[config.mk]
export PLATFORM = ihp-sg13g2
export DESIGN_NAME = exec_unit_seq
export DESIGN_NICKNAME = d
export VERILOG_FILES = /design/src/rtl/exec_unit_seq.sv
export SDC_FILE = /design/constraint.sdc
export NUM_CORES = 1
export LEC_CHECK = 0
export ABC_AREA = 1
export ABC_CLOCK_PERIOD_IN_PS = 8100
export BUFFER_PORTS_ARGS = -buffer_cell sg13g2_buf_1
export CORE_MARGIN = 20
export CORE_UTILIZATION = 57
export CTS_CLUSTER_DIAMETER = 50
export CTS_CLUSTER_SIZE = 6
export DETAILED_ROUTE_END_ITERATION = 16
export MAX_ROUTING_LAYER = Metal4
export PLACE_DENSITY = 0.85
export SETUP_SLACK_MARGIN = 0.1
export SYNTH_ARGS = -nofsm -noshare
export SYNTH_HDL_FRONTEND = slang
export SYNTH_SLANG_ARGS = --single-unit
[constraint.sdc]
create_clock -name clk -period 8.1 [get_ports clk]
set_clock_uncertainty 0.05 [all_clocks]
set_input_delay 2.43 -clock clk [delete_from_list [all_inputs] [get_ports clk]]
set_output_delay 2.43 -clock clk [all_outputs]
set_load 0.03 [all_outputs]
[src/rtl/exec_unit_seq.sv]
// exec_unit_seq: execute-stage consumer of the decoder's 4-bit alu_cont code.
//   Integer ops (add, sub, and, or, slt) complete one cycle after accept.
//   FP ops are launched on an external FP datapath. A down-counter loaded with
//   LAT-1 tracks the op, and fpu_result is captured on the cycle the count reaches 0.
//   Results sit in a one-deep output register with a valid/ready handshake.
//
// Ports:
//   clk, rst_n              clock (rising edge), async active-low reset
//   in_valid/in_ready       op handshake from decode (alu_cont, src_a, src_b, rd_in)
//   out_valid/out_ready     result handshake toward writeback (result, rd_out, zero, illegal)
//   stall                   in_valid & ~in_ready
//   fpu_start/fpu_op/fpu_a/fpu_b   launch pulse and held operands for the FP datapath
//   fpu_result              FP datapath result, sampled when the counter expires
//
// Optional build macro EXEC_PERF_CNT_EN adds perf_stall_cycles[31:0]. This is a
// saturating count of the cycles in which stall=1.
//
// state   | meaning
// IDLE    | may accept a new op
// FP_WAIT | FP op in flight, counter running, no accepts
module exec_unit_seq #(
   parameter int XLEN      = 32,
   parameter int LAT_FADD  = 2,
   parameter int LAT_FMUL  = 2,
   parameter int LAT_FDIV  = 10,
   parameter int LAT_FSQRT = 12,
   parameter int CNT_W     = 5
) (
   input  logic            clk,
   input  logic            rst_n,
   input  logic            in_valid,
   output logic            in_ready,
   input  logic [3:0]      alu_cont,
   input  logic [XLEN-1:0] src_a,
   input  logic [XLEN-1:0] src_b,
   input  logic [4:0]      rd_in,
   output logic            out_valid,
   input  logic            out_ready,
   output logic [XLEN-1:0] result,
   output logic [4:0]      rd_out,
   output logic            zero,
   output logic            illegal,
   output logic            stall,
   output logic            fpu_start,
   output logic [2:0]      fpu_op,
   output logic [XLEN-1:0] fpu_a,
   output logic [XLEN-1:0] fpu_b,
   input  logic [XLEN-1:0] fpu_result
`ifdef EXEC_PERF_CNT_EN
   ,
   output logic [31:0]     perf_stall_cycles
`endif
);

   typedef enum logic {
      IDLE    = 1'b0,
      FP_WAIT = 1'b1
   } state_t;

   state_t            state, state_nxt;
   logic [CNT_W-1:0]  cnt;
   logic [4:0]        rd_pend;

   logic              is_fp;
   logic              op_illegal;
   logic [XLEN-1:0]   int_res;
   logic [2:0]        fp_op_dec;
   logic [CNT_W-1:0]  fp_lat;

   logic              accept;
   logic              load_int;
   logic              fp_done;

   // The output register is always free during FP_WAIT, so accepting only in
   // IDLE with a free/draining register is enough to keep FP completion from
   // overwriting an unconsumed result.
   assign in_ready = (state == IDLE) & (~out_valid | out_ready);
   assign stall    = in_valid & ~in_ready;
   assign accept   = in_valid & in_ready;
   assign load_int = accept & ~is_fp;
   assign fp_done  = (state == FP_WAIT) & (cnt == '0);

   always_comb begin
      is_fp      = 1'b0;
      op_illegal = 1'b0;
      int_res    = '0;
      fp_op_dec  = 3'd0;
      fp_lat     = '0;
      case (alu_cont)
         4'b0000: int_res = src_a + src_b;
         4'b0001: int_res = src_a - src_b;
         4'b0010: int_res = src_a & src_b;
         4'b0011: int_res = src_a | src_b;
         4'b0101: int_res = {{(XLEN-1){1'b0}}, ($signed(src_a) < $signed(src_b))};
         4'b1000: begin is_fp = 1'b1; fp_op_dec = 3'd0; fp_lat = CNT_W'(LAT_FADD - 1);  end
         4'b1001: begin is_fp = 1'b1; fp_op_dec = 3'd1; fp_lat = CNT_W'(LAT_FADD - 1);  end
         4'b1010: begin is_fp = 1'b1; fp_op_dec = 3'd2; fp_lat = CNT_W'(LAT_FMUL - 1);  end
         4'b1011: begin is_fp = 1'b1; fp_op_dec = 3'd3; fp_lat = CNT_W'(LAT_FDIV - 1);  end
         4'b1100: begin is_fp = 1'b1; fp_op_dec = 3'd4; fp_lat = CNT_W'(LAT_FSQRT - 1); end
         default: op_illegal = 1'b1;
      endcase
   end

   always_comb begin
      state_nxt = state;
      case (state)
         IDLE:    if (accept && is_fp) state_nxt = FP_WAIT;
         FP_WAIT: if (cnt == '0)       state_nxt = IDLE;
         default:                      state_nxt = IDLE;
      endcase
   end

   always_ff @(posedge clk or negedge rst_n) begin
      if (!rst_n) begin
         state     <= IDLE;
         cnt       <= '0;
         rd_pend   <= '0;
         fpu_start <= 1'b0;
         fpu_op    <= 3'd0;
         fpu_a     <= '0;
         fpu_b     <= '0;
         out_valid <= 1'b0;
         result    <= '0;
         rd_out    <= '0;
         zero      <= 1'b0;
         illegal   <= 1'b0;
      end else begin
         state     <= state_nxt;
         fpu_start <= accept & is_fp;

         if (accept && is_fp) begin
            fpu_op  <= fp_op_dec;
            fpu_a   <= src_a;
            fpu_b   <= src_b;
            rd_pend <= rd_in;
            cnt     <= fp_lat;
         end else if (state == FP_WAIT && cnt != '0) begin
            cnt <= cnt - CNT_W'(1);
         end

         if (load_int) begin
            result    <= int_res;
            rd_out    <= rd_in;
            zero      <= (int_res == '0);
            illegal   <= op_illegal;
            out_valid <= 1'b1;
         end else if (fp_done) begin
            result    <= fpu_result;
            rd_out    <= rd_pend;
            zero      <= (fpu_result == '0);
            illegal   <= 1'b0;
            out_valid <= 1'b1;
         end else if (out_ready) begin
            out_valid <= 1'b0;
         end
      end
   end

`ifdef EXEC_PERF_CNT_EN
   always_ff @(posedge clk or negedge rst_n) begin
      if (!rst_n) begin
         perf_stall_cycles <= '0;
      end else if (stall && perf_stall_cycles != 32'hFFFF_FFFF) begin
         perf_stall_cycles <= perf_stall_cycles + 32'd1;
      end
   end
`endif

endmodule

# --- Word level (Yosys, flattened, before mapping) ---
# Index checks and enable logic that the tools add are counted.
classes:
  n_mux: 21
  order_cmp: 1
  bitwise_logic: 13
  n_reduce_logical: 13
  add_sub_neg: 3
  eq_ne: 9
op_table:
  columns: ["cell", "n"]
  rows:
  - ["32-bit case mux with 5 select lines", 1]
  - ["32-bit zero test", 2]
  - ["32-bit 2-to-1 mux", 2]
  - ["32-bit adder", 1]
  - ["32-bit bitwise AND", 1]
  - ["32-bit less-than comparator", 1]
  - ["32-bit bitwise OR", 1]
  - ["32-bit subtractor", 1]
  - ["4-bit == test (second input constant)", 5]
  - ["5-bit 2-to-1 mux", 4]
  - ["3-bit case mux with 4 select lines", 1]
  - ["4-bit case mux with 3 select lines", 1]
  - ["1-bit 2-to-1 mux", 11]
  - ["10-bit OR reduction", 1]
  - ["4-bit by 2-bit == test with 1-bit output (second input constant)", 2]
  - ["1-bit bitwise AND", 6]
  - ["5-bit zero test", 1]
  - ["5-bit nonzero test", 1]
  - ["5-bit OR reduction", 1]
  - ["5-bit by 1-bit subtractor with 5-bit output (second input constant)", 1]
  - ["4-bit by 1-bit == test with 1-bit output (second input constant)", 1]
  - ["4-bit by 3-bit == test with 1-bit output (second input constant)", 1]
  - ["4-bit zero test", 1]
  - ["1-bit inverter", 4]
  - ["6 further kinds", 8]
totals:
  register_bits: 119
  in_bits: 109

# --- Longest topological paths before layout ---
# Gate-level depths: netlist (run 1).
depth:
  depth_word: 7
  depth_mapped: 51
  mapped_depth_nobuf: 51

# --- Worst setup path before layout (run 1) ---
# No wires, ideal clock.
synth_path:
  kind: "in2out"
  start: "input out_ready"
  end: "output stall"
  stages: 3
  path_slack_ns: 2.678
  required_ns: 5.620
  arrival_ns: 2.942
  path_cell_list: "inv_1 a21oi_1 nor2b_1"
synth_via:
  elab_chain_cells: 4
synth_rtl:
  columns: ["item", "line", "text"]
  rows:
  - ["start, declared", "38", "input logic out_ready,"]
  - ["1-bit bitwise OR", "77", "assign in_ready = (state == IDLE) & (~out_valid | out_ready);"]
  - ["1-bit bitwise AND", "77", null]
  - ["via in_ready", "32", "output logic in_ready,"]
  - ["1-bit inverter", "78", "assign stall = in_valid & ~in_ready;"]
  - ["1-bit bitwise AND", "78", null]
  - ["end, declared", "43", "output logic stall,"]
# The timed path passes the listed nets, and every way through them passes these cells.

# --- Worst setup path in the final report (run 1) ---
layout_path:
  start: "input src_a[1]"
  end: "register zero"
layout_via:
  elab_chain_cells: 4
  elab_cells_between_ends: 8
  classes_between: "2 x add/sub; 1 x order compare; 2 x mux; 2 x bitwise; 1 x reduce/logical"
layout_rtl:
  columns: ["item", "line", "text"]
  rows:
  - ["start, declared", "34", "input logic [XLEN-1:0] src_a,"]
  - ["32-bit subtractor (tied with other cells)", "91", "4'b0001: int_res = src_a - src_b;"]
  - ["32-bit case mux with 5 select lines *", "89", "case (alu_cont)"]
  - ["32-bit zero test *", "144", "zero <= (int_res == '0);"]
  - ["1-bit 2-to-1 mux *", "141", "if (load_int) begin"]
  - ["end signal, assigned", "144", null]
  - ["end signal, assigned", "150", "zero <= (fpu_result == '0);"]
  - ["end, declared", "41", "output logic zero,"]
# Every way passes the cells marked *; elsewhere a longest branch is shown, timed or not.
# A chain may end at the register's enable or synchronous reset.

==> results.yml, run 1 <==
run:
  timing.max_cap.violations: 0
synth:
  ys_seq_elements: 119
  post-synth-top-area-fraction_pct: 40.0
  synth.lib_cells_used.distinct: 32
  synth.top_cells.by_area: "sg13g2_dfrbpq_1 40%, sg13g2_nand2_1 11%, sg13g2_o21ai_1 6.4%"
  postSynthAreaPerCell_sq_um: 12.8
  postSynthNetCount: 1245
  synth_area_sq_um: 14600
  synth_top_cell_by_area: "sg13g2_dfrbpq_1"
  synth.yosys.warnings: 1
  synth-seq-area-share_pct: 40.0
  netlist_instances: 1136
detailed_routing:
  number_of_optimization_iterations_in_the_first_detailed_route_pass: 5
  routedWlPerCell_um: 26.3
  drt_iter0_markers: 584
  drt.antenna.violating_nets: 0
  drc: 0
  finalWirelength_um: 37900
  route.vias.total: 8877
  vias_per_cell: 6.14
pwr:
  p_seq_share_pct: 43.7
  power.clock.fraction_pct: 29.0
  total_switching_power_uw: 873
  power.share.switching_pct: 30.5
  power-per-cell-area_nw_per_um2: 160
  intPower_mw: 1.99
  p_comb_share_pct: 27.3
  vdd_drop_max_mv: 3.22
  total_power_mw: 2.86
  reported_leakage_power_nw: 546
setup_path:
  worst-endpoint-required_ns: 8.30
  worst-setup-path-type: "in2reg"
  critical_path_peak_fanout: 5
  timing.critical_path.arrival_ns: 5.61
  crit_slowest_cell: "sg13g2_xnor2_1"
  setup.worst_path.start_class: "primary input"
  crit_path_frequent_cell: "sg13g2_nand2_2"
  endpoint_kind: "flip-flop"
  crit_path_max_incr_delay_ns: 0.15
clock_tree:
  clock_latency_ns: 0.37
  cts.repair.resized: 0
  cts_post_setup_buffers_inserted: 0
  tritoncts.num_buffers: 49
  cts-root-to-sink-buffers: 3
  cts.sinks: 119
  worst_path_clk_slew_ns: 0.03
  tritoncts: "built"
  clock_tree_root_driver_cell: "sg13g2_buf_8"
  cts.hold.buffers_added: 0
  count_of_h_tree_levels_built_during_cts: 5
sta:
  hold_violations: 0
  tightestPinTransition_ns: 0.358
  timing.max_slew.rel_slack_pct: 85.7
  tns_ns: 0
  min_period_ns: 5.41
  setup_viol_count_final: 0
  fanout_violations: 1
  hold-worst-slack_ns: 0.237
  final.period_utilization_pct: 66.8
  finalMaxSlewViolations: 0
  max_freq_mhz: 185
  grt_setup_unrepaired: "no"
placement:
  gp_congestion: 0.713
  i_o_buffers: 218
  place_hpwl_um: 30400
  placedCellCount: 1387
die:
  die_area_sq_um: 40000
  die_width_um: 200
  num_rows: 41
  floorplan.initialDensity_pct: 59.1
  ios: 219
  taps: 0
  die-height_um: 200
  coreArea_sq_um: 24700
final_layout:
  layout.core_utilization_pct: 72.5
  drive_gt1_share_pct: 9.41
  final_nets: 1547
  antennaDiodeCount: 0
  non_filler_instance_count_after_layout: 1445
  area_delta_synth_final_pct: 22.7
  final_common_cell: "sg13g2_buf_1"
  filler_cell_count: 1152
  layout_common_cells: "291 x sg13g2_buf_1, 217 x sg13g2_nand2_1, 168 x sg13g2_inv_1, 119 x sg13g2_dfrbpq_1, 115 x sg13g2_nor2_1"
grt:
  gr-total-overflow: 0
  grt_util_all_layers_pct: 17.6
  grt_antenna_before_repair: 0
  busiest_layer: "Metal2"
  groute.layer.metal3.usage_pct: 20.3
  first_global_vias: 8796
  gr-usage-metal2_pct: 31.6
  metal4_usage_pct: 0.0336
  pin_count_of_the_biggest_net_entering_global_routing: 17
  grt_first_pass_wirelength_um: 58400
outcome:
  status: "finished, violations left"
  failed_checks: "max-fanout violations"
worst_hold_path:
  holdCritPathClass: "reg2reg"
## per-layer routing
| layer | routed length (um) | vias to the layer above |
|---|---|---|
| Metal3 | 17300 | 384 |
| Metal1 | - | 4430 |
| Metal4 | 1930 | 0 |
| Metal2 | 18700 | 4063 |
| Metal5 | 0 | - |
## power by group through the flow
stage | sequential [mW] | combinational, mW | clock (mW)
2_1_floorplan | 1.46 | 0.290 | 0
3_3_place_gp | 1.25 | 0.760 | 0
3_5_place_dp | 1.25 | 0.780 | 0
4_1_cts | 1.25 | 0.786 | 0.829
5_1_grt | 1.27 | 0.849 | 0.861
6_report | 1.25 | 0.780 | 0.829
## cell usage after synthesis
master	n
sg13g2_buf_1	35
sg13g2_and3_1	3
sg13g2_inv_4	1
sg13g2_nor2_1	115
sg13g2_dlygate4sd2_1	1
sg13g2_buf_4	1
sg13g2_mux2_1	27
sg13g2_nor2b_1	15
sg13g2_mux2_2	1
sg13g2_a221oi_1	7
sg13g2_nand2_2	63
sg13g2_and2_1	3
sg13g2_dfrbpq_1	119
sg13g2_nor4_1	5
sg13g2_inv_1	159
sg13g2_nor3_1	11
sg13g2_nand4_1	2
sg13g2_a21oi_1	61
sg13g2_or4_1	4
sg13g2_nor2_2	9
sg13g2_a21o_1	4
sg13g2_nand3_1	65
sg13g2_nand2b_2	3
sg13g2_a22oi_1	57
sg13g2_o21ai_1	103
sg13g2_nand2b_1	13
sg13g2_buf_8	3
sg13g2_nand2_1	217
sg13g2_a21oi_2	6
sg13g2_nand3b_1	8
sg13g2_inv_2	4
sg13g2_xnor2_1	11
## critical path, delay by kind of cell
kind	cells	cell delay, ns
and+or+nand+nor	36	2.70
AOI/OAI and AO/OA	2	0.17
xor gates and xnor gates	1	0.15
buffers and inverters	1	0.12
## kinds of logic after synthesis
| logic type | share of synthesized area [%] |
|---|---|
| AOI/OAI and AO/OA | 16.1 |
| xor gates and xnor gates | 1.09 |
| buffers and inverters | 8.63 |
| DFF | 40.0 |
| muxes | 3.50 |
| and+or+nand+nor | 30.7 |
## registers in the layout, indices dropped and copies added (netlist names)
signal	flops
out_valid	1
fpu_a	32
rd_pend	5
zero	1
result	32
state	1
rd_out	5
fpu_op	3
cnt	5
fpu_start	1
fpu_b	32
illegal	1
## area by class of cell
class,instances,area (sq um),area share [%]
Timing Repair Buffer,291,2110,11.8
Clock inverter,9,49.0,0.274
Inverter,164,905,5.06
Sequential cell,119,5830,32.6
Multi-Input combinational cell,813,7500,41.9
Clock buffer,49,1500,8.40
## path summary, 6_finish.rpt
check                           startpoint   endpoint  slack, ns  cells past startpoint
worst max register to register       state       zero       4.91                     25
max in group asynchronous            rst_n     cnt[1]       4.66                      5
worst max-delay path              src_a[1]       zero       2.69                     40
min in group asynchronous            rst_n  fpu_a[12]       2.28                      1
worst min register to register   fpu_a[24]  fpu_a[24]       0.24                      2
worst min-delay path             fpu_a[24]  fpu_a[24]       0.24                      2
## metrics by stage
stage               cell area [sq um]  worst slack, ns
floorplan                       14600             2.68
global placement                16300             2.47
finish                          17900             2.69
global route                    17900             2.32
CTS                             17900             2.73
detailed placement              16300             2.36
Power figures use the tool's default switching activity.
==> run 2, diff against run 1 <==
--- a/config.mk
+++ b/config.mk
@@ -6,15 +6,15 @@
 export NUM_CORES = 1
 export LEC_CHECK = 0
 export ABC_AREA = 1
-export ABC_CLOCK_PERIOD_IN_PS = 8100
+export ABC_CLOCK_PERIOD_IN_PS = 4800
 export BUFFER_PORTS_ARGS = -buffer_cell sg13g2_buf_1
 export CORE_MARGIN = 20
-export CORE_UTILIZATION = 57
+export CORE_UTILIZATION = 50
 export CTS_CLUSTER_DIAMETER = 50
 export CTS_CLUSTER_SIZE = 6
 export DETAILED_ROUTE_END_ITERATION = 16
 export MAX_ROUTING_LAYER = Metal4
-export PLACE_DENSITY = 0.85
+export PLACE_DENSITY = 0.79
 export SETUP_SLACK_MARGIN = 0.1
 export SYNTH_ARGS = -nofsm -noshare
 export SYNTH_HDL_FRONTEND = slang
==> constraint.sdc (replaced) <==
create_clock -name clk -period 4.8 [get_ports clk]
set_clock_uncertainty 0.05 [all_clocks]
set_input_delay 1.44 -clock clk [delete_from_list [all_inputs] [get_ports clk]]
set_output_delay 1.44 -clock clk [all_outputs]
set_load 0.03 [all_outputs]
==> results.yml, run 2 (synthesis results as in run 1) <==
placement:
  gp_congestion: 0.713
  place_hpwl_um: 30100
  placedCellCount: 1387
  i_o_buffers: 218
setup_path:
  setup.worst_path.start_class: "primary input"
  worst-endpoint-required_ns: 4.99
  endpoint_kind: "flip-flop"
  reg2regPathDepth: 25
  critical_path_peak_fanout: 4
  crit_slowest_cell: "sg13g2_nand3_1"
  timing.critical_path.arrival_ns: 4.55
  crit_path_max_incr_delay_ns: 0.14
  worst-setup-path-type: "in2reg"
  crit_path_frequent_cell: "sg13g2_nand3_1"
pwr:
  total_power_mw: 4.79
  reported_leakage_power_nw: 754
  vdd_drop_max_mv: 3.87
  power-per-cell-area_nw_per_um2: 267
clock_tree:
  clock_tree_root_driver_cell: "sg13g2_buf_8"
  worst_path_clk_slew_ns: 0.02
  clock_latency_ns: 0.37
  cts-root-to-sink-buffers: 3
  cts.sinks: 119
  count_of_h_tree_levels_built_during_cts: 5
  tritoncts: "built"
  tritoncts.num_buffers: 49
final_layout:
  layout_common_cells: "292 x sg13g2_buf_1, 217 x sg13g2_nand2_1, 168 x sg13g2_inv_1, 119 x sg13g2_dfrbpq_1, 115 x sg13g2_nor2_1"
  area_delta_synth_final_pct: 23.0
  drive_gt1_share_pct: 9.67
  reg_top3: "fpu_a: 32 flops, fpu_b: 32 flops, result: 32 flops"
  final_common_cell: "sg13g2_buf_1"
  antennaDiodeCount: 0
  final_nets: 1550
  non_filler_instance_count_after_layout: 1448
detailed_routing:
  number_of_optimization_iterations_in_the_first_detailed_route_pass: 4
  route.vias.total: 8661
  finalWirelength_um: 37000
  drc: 0
  drt_iter0_markers: 584
  routedWlPerCell_um: 25.6
  vias_per_cell: 5.98
  drt.antenna.violating_nets: 0
die:
  die-height_um: 211
  taps: 0
  die_width_um: 211
  coreArea_sq_um: 28300
  die_area_sq_um: 44400
  num_rows: 44
  ios: 219
  floorplan.initialDensity_pct: 51.5
worst_hold_path:
  holdCritPathClass: "reg2reg"
  min_path_cells: 2
outcome:
  failed_checks: "max-fanout violations"
  status: "finished, violations left"
sta:
  fanout_violations: 1
  final.period_utilization_pct: 90.8
  hold_violations: 0
  min_period_ns: 4.36
  max_freq_mhz: 230
  finalMaxSlewViolations: 0
  tns_ns: 0
  setup_viol_count_final: 0
  timing.max_slew.rel_slack_pct: 85.0
  tightestPinTransition_ns: 0.377
  grt_setup_unrepaired: "no"
grt:
  grt_antenna_before_repair: 0
  pin_count_of_the_biggest_net_entering_global_routing: 17
  gr-total-overflow: 0
  grt_first_pass_wirelength_um: 56800
  first_global_vias: 8739
  grt_util_all_layers_pct: 15.2
run:
  timing.max_cap.violations: 0
[run 2: critical path: cells and delay by family]
| kind | cells | cell delay (ns) |
|---|---|---|
| buffers and inverters | 1 | 0.11 |
| AND/OR/NAND/NOR | 32 | 2.79 |
| AO/OA/AOI/OAI | 3 | 0.22 |
[run 2: per-stage QoR]
| stage | util, % | setup WS (ns) | area [sq um] | hold WS, ns |
|---|---|---|---|---|
| after global placement | 57.7 | 0.159 | 16300 | 0.226 |
| after global routing | 63.3 | 0.106 | 17900 | 0.240 |
| after detailed placement | 57.7 | 0.104 | 16300 | 0.228 |
| after floorplan | - | 0.753 | 14600 | 0.215 |
| after CTS | 63.2 | 0.425 | 17900 | 0.235 |
| final | 63.3 | 0.444 | 17900 | 0.233 |
[run 2: cell type report]
class	count	area (sq um)
clock buffers	49	1500
clock inverters	9	49.0
fillers	1532	10400
inverters	164	905
repair buffers	294	2140
multi-input cells	813	7510
flip-flops and latches	119	5830
[run 2: path summary, 6_finish.rpt]
path,slack [ns],end,from
max,0.44,zero,src_b[1]
min,0.23,fpu_b[30],fpu_b[30]
max reg2reg,1.67,zero,state
min reg2reg,0.23,fpu_b[30],fpu_b[30]
max in group asynchronous,2.54,fpu_a[24],rst_n
min in group asynchronous,1.36,cnt[1],rst_n
[run 2: metal layers]
metal	GRT usage [%]	part of all wire (%)	wire (um)
Metal5	-	0	0
Metal4	0.338	4.8	1780
Metal3	18.3	46	17100
Metal2	26.1	49	18100
[run 2: power breakdown]
group,switching (mW),internal (mW)
sequential,0.144,1.96
clock,0.397,0.992
combinational,0.893,0.399
total,1.43,3.35
[run 2: what timing repair did]
action | CTS | global route
setup buffers | 0 | 3
resized for setup | 0 | 3
hold buffers | 0 | 0
setup endpoints to repair | 0 | 1
hold endpoints to repair | 0 | 0
==> run 3, diff against run 2 <==
--- a/config.mk
+++ b/config.mk
@@ -8,7 +8,7 @@
 export ABC_AREA = 1
 export ABC_CLOCK_PERIOD_IN_PS = 4800
 export BUFFER_PORTS_ARGS = -buffer_cell sg13g2_buf_1
-export CORE_MARGIN = 20
+export CORE_MARGIN = 35
 export CORE_UTILIZATION = 50
 export CTS_CLUSTER_DIAMETER = 50
 export CTS_CLUSTER_SIZE = 6
==> results.yml, run 3 (synthesis results as in run 1) <==
sta:
  max_freq_mhz: 228
  timing.max_slew.rel_slack_pct: 87.1
  fanout_violations: 1
  grt_setup_unrepaired: "no"
  tightestPinTransition_ns: 0.324
  min_period_ns: 4.39
  final.period_utilization_pct: 91.6
  finalMaxSlewViolations: 0
  hold-worst-slack_ns: 0.236
  setup_viol_count_final: 0
  tns_ns: 0
  hold_violations: 0
setup_path:
  setup.worst_path.start_class: "primary input"
  worst_path_dominant_cell_family: "simple AND/OR/NAND/NOR gates"
  worst-setup-path-type: "in2reg"
  crit_slowest_cell: "sg13g2_xnor2_1"
  timing.critical_path.arrival_ns: 4.58
  worst-path-buf-inv: 1
  critical_path_peak_fanout: 5
  crit_path_frequent_cell: "sg13g2_nand2_2"
  crit_path_max_incr_delay_ns: 0.16
  endpoint_kind: "flip-flop"
  worst-endpoint-required_ns: 4.99
final_layout:
  area_delta_synth_final_pct: 22.8
  antennaDiodeCount: 0
  drive_gt1_share_pct: 9.62
  final_nets: 1547
  final_common_cell: "sg13g2_buf_1"
  layout_common_cells: "291 x sg13g2_buf_1, 216 x sg13g2_nand2_1, 168 x sg13g2_inv_1, 119 x sg13g2_dfrbpq_1, 115 x sg13g2_nor2_1"
  fin_area_sq_um: 17900
  reg_top3: "fpu_a: 32 flops, fpu_b: 32 flops, result: 32 flops"
grt:
  groute.layer.metal3.usage_pct: 15.2
  pin_count_of_the_biggest_net_entering_global_routing: 17
  busiest_layer: "Metal2"
  grt_util_all_layers_pct: 12.6
  grt_first_pass_wirelength_um: 60500
  first_global_vias: 8866
  metal4_usage_pct: 0.236
  grt_antenna_before_repair: 0
  gr-total-overflow: 0
  gr-usage-metal2_pct: 21.5
detailed_routing:
  drc: 0
  number_of_optimization_iterations_in_the_first_detailed_route_pass: 4
  drt.antenna.violating_nets: 0
  finalWirelength_um: 40700
  vias_per_cell: 5.98
  drt_iter0_markers: 510
  routedWlPerCell_um: 28.2
  route.vias.total: 8637
outcome:
  failed_checks: "max-fanout violations"
  status: "finished, violations left"
die:
  coreArea_sq_um: 28300
  floorplan.initialDensity_pct: 51.5
  die_area_sq_um: 58000
  num_rows: 44
  die_width_um: 241
  ios: 219
  die-height_um: 241
  taps: 0
pwr:
  vdd_drop_max_mv: 5.66
  power.share.switching_pct: 30.6
  intPower_mw: 3.35
  reported_leakage_power_nw: 748
  power-per-cell-area_nw_per_um2: 270
  p_seq_share_pct: 43.6
  total_switching_power_mw: 1.48
  p_comb_share_pct: 27.6
  power.clock.fraction_pct: 28.9
worst_hold_path:
  holdCritPathClass: "reg2reg"
run:
  timing.max_cap.violations: 0
placement:
  i_o_buffers: 218
  place_hpwl_um: 33700
  detailed_place.area_sq_um: 16300
  gp_congestion: 0.715
clock_tree:
  cts.sinks: 119
  cts_post_setup_buffers_inserted: 0
  clock_latency_ns: 0.37
  clock_tree_root_driver_cell: "sg13g2_buf_8"
  count_of_h_tree_levels_built_during_cts: 5
  tritoncts: "built"
  worst_path_clk_slew_ns: 0.02
  tritoncts.num_buffers: 49
  cts-root-to-sink-buffers: 3
[run 3: changes by cell type in the layout (fill, tap and decap cells not counted), sizes merged]
cell	change
buf	-3
[run 3: cell type report]
| class | count | area (sq um) |
|---|---|---|
| inverters | 164 | 905 |
| clock buffers | 49 | 1500 |
| fillers | 1567 | 10400 |
| repair buffers | 291 | 2110 |
| flip-flops and latches | 119 | 5830 |
| multi-input cells | 813 | 7520 |
| clock inverters | 9 | 49.0 |
[run 3: worst register-to-register path, delay by kind of cell (launching register included)]
family | cells | stage delay, ns
AOI/OAI and AO/OA | 2 | 0.20
DFF | 1 | 0.20
and+or+nand+nor | 23 | 2.56
[run 3: metrics by stage]
step	util [%]	instances	total power [mW]	setup WS, ns
global route	63.2	1445	5.06	0.134
global placement	57.7	1387	3.43	0.115
detailed placement	57.7	1387	3.45	0.0424
CTS	63.2	1445	4.86	0.398
floorplan	-	1136	2.95	0.753
finish	63.2	1445	4.83	0.405
[run 3: worst paths after layout]
kind	slack, ns	cells past startpoint	startpoint	end
min in group asynchronous	1.34	1	rst_n	fpu_b[12]
max reg2reg	1.67	25	state	zero
max in group asynchronous	2.50	4	rst_n	result[28]
min	0.24	2	fpu_a[19]	fpu_a[19]
min reg2reg	0.24	2	fpu_a[19]	fpu_a[19]
max	0.41	40	src_a[1]	zero
[run 3: power groups by stage]
stage / registers, mW / logic [mW] / clock network, mW
after floorplan: 2.46 / 0.489 / 0
after global placement: 2.10 / 1.33 / 0
after detailed placement: 2.11 / 1.35 / 0
after CTS: 2.11 / 1.36 / 1.40
after global routing: 2.14 / 1.47 / 1.45
final: 2.10 / 1.33 / 1.39
[run 3: per-layer routing]
layer,routed length [um],vias to the layer above
Metal3,18900,283
Metal2,19900,3937
Metal4,1910,0
Metal1,-,4417
Metal5,0,-
[run 3: timing repair]
| item | 4_1_cts | 5_1_grt |
|---|---|---|
| hold endpoints to repair | 0 | 0 |
| resized for setup | 0 | 3 |
| setup endpoints to repair | 0 | 1 |
| hold buffers | 0 | 0 |
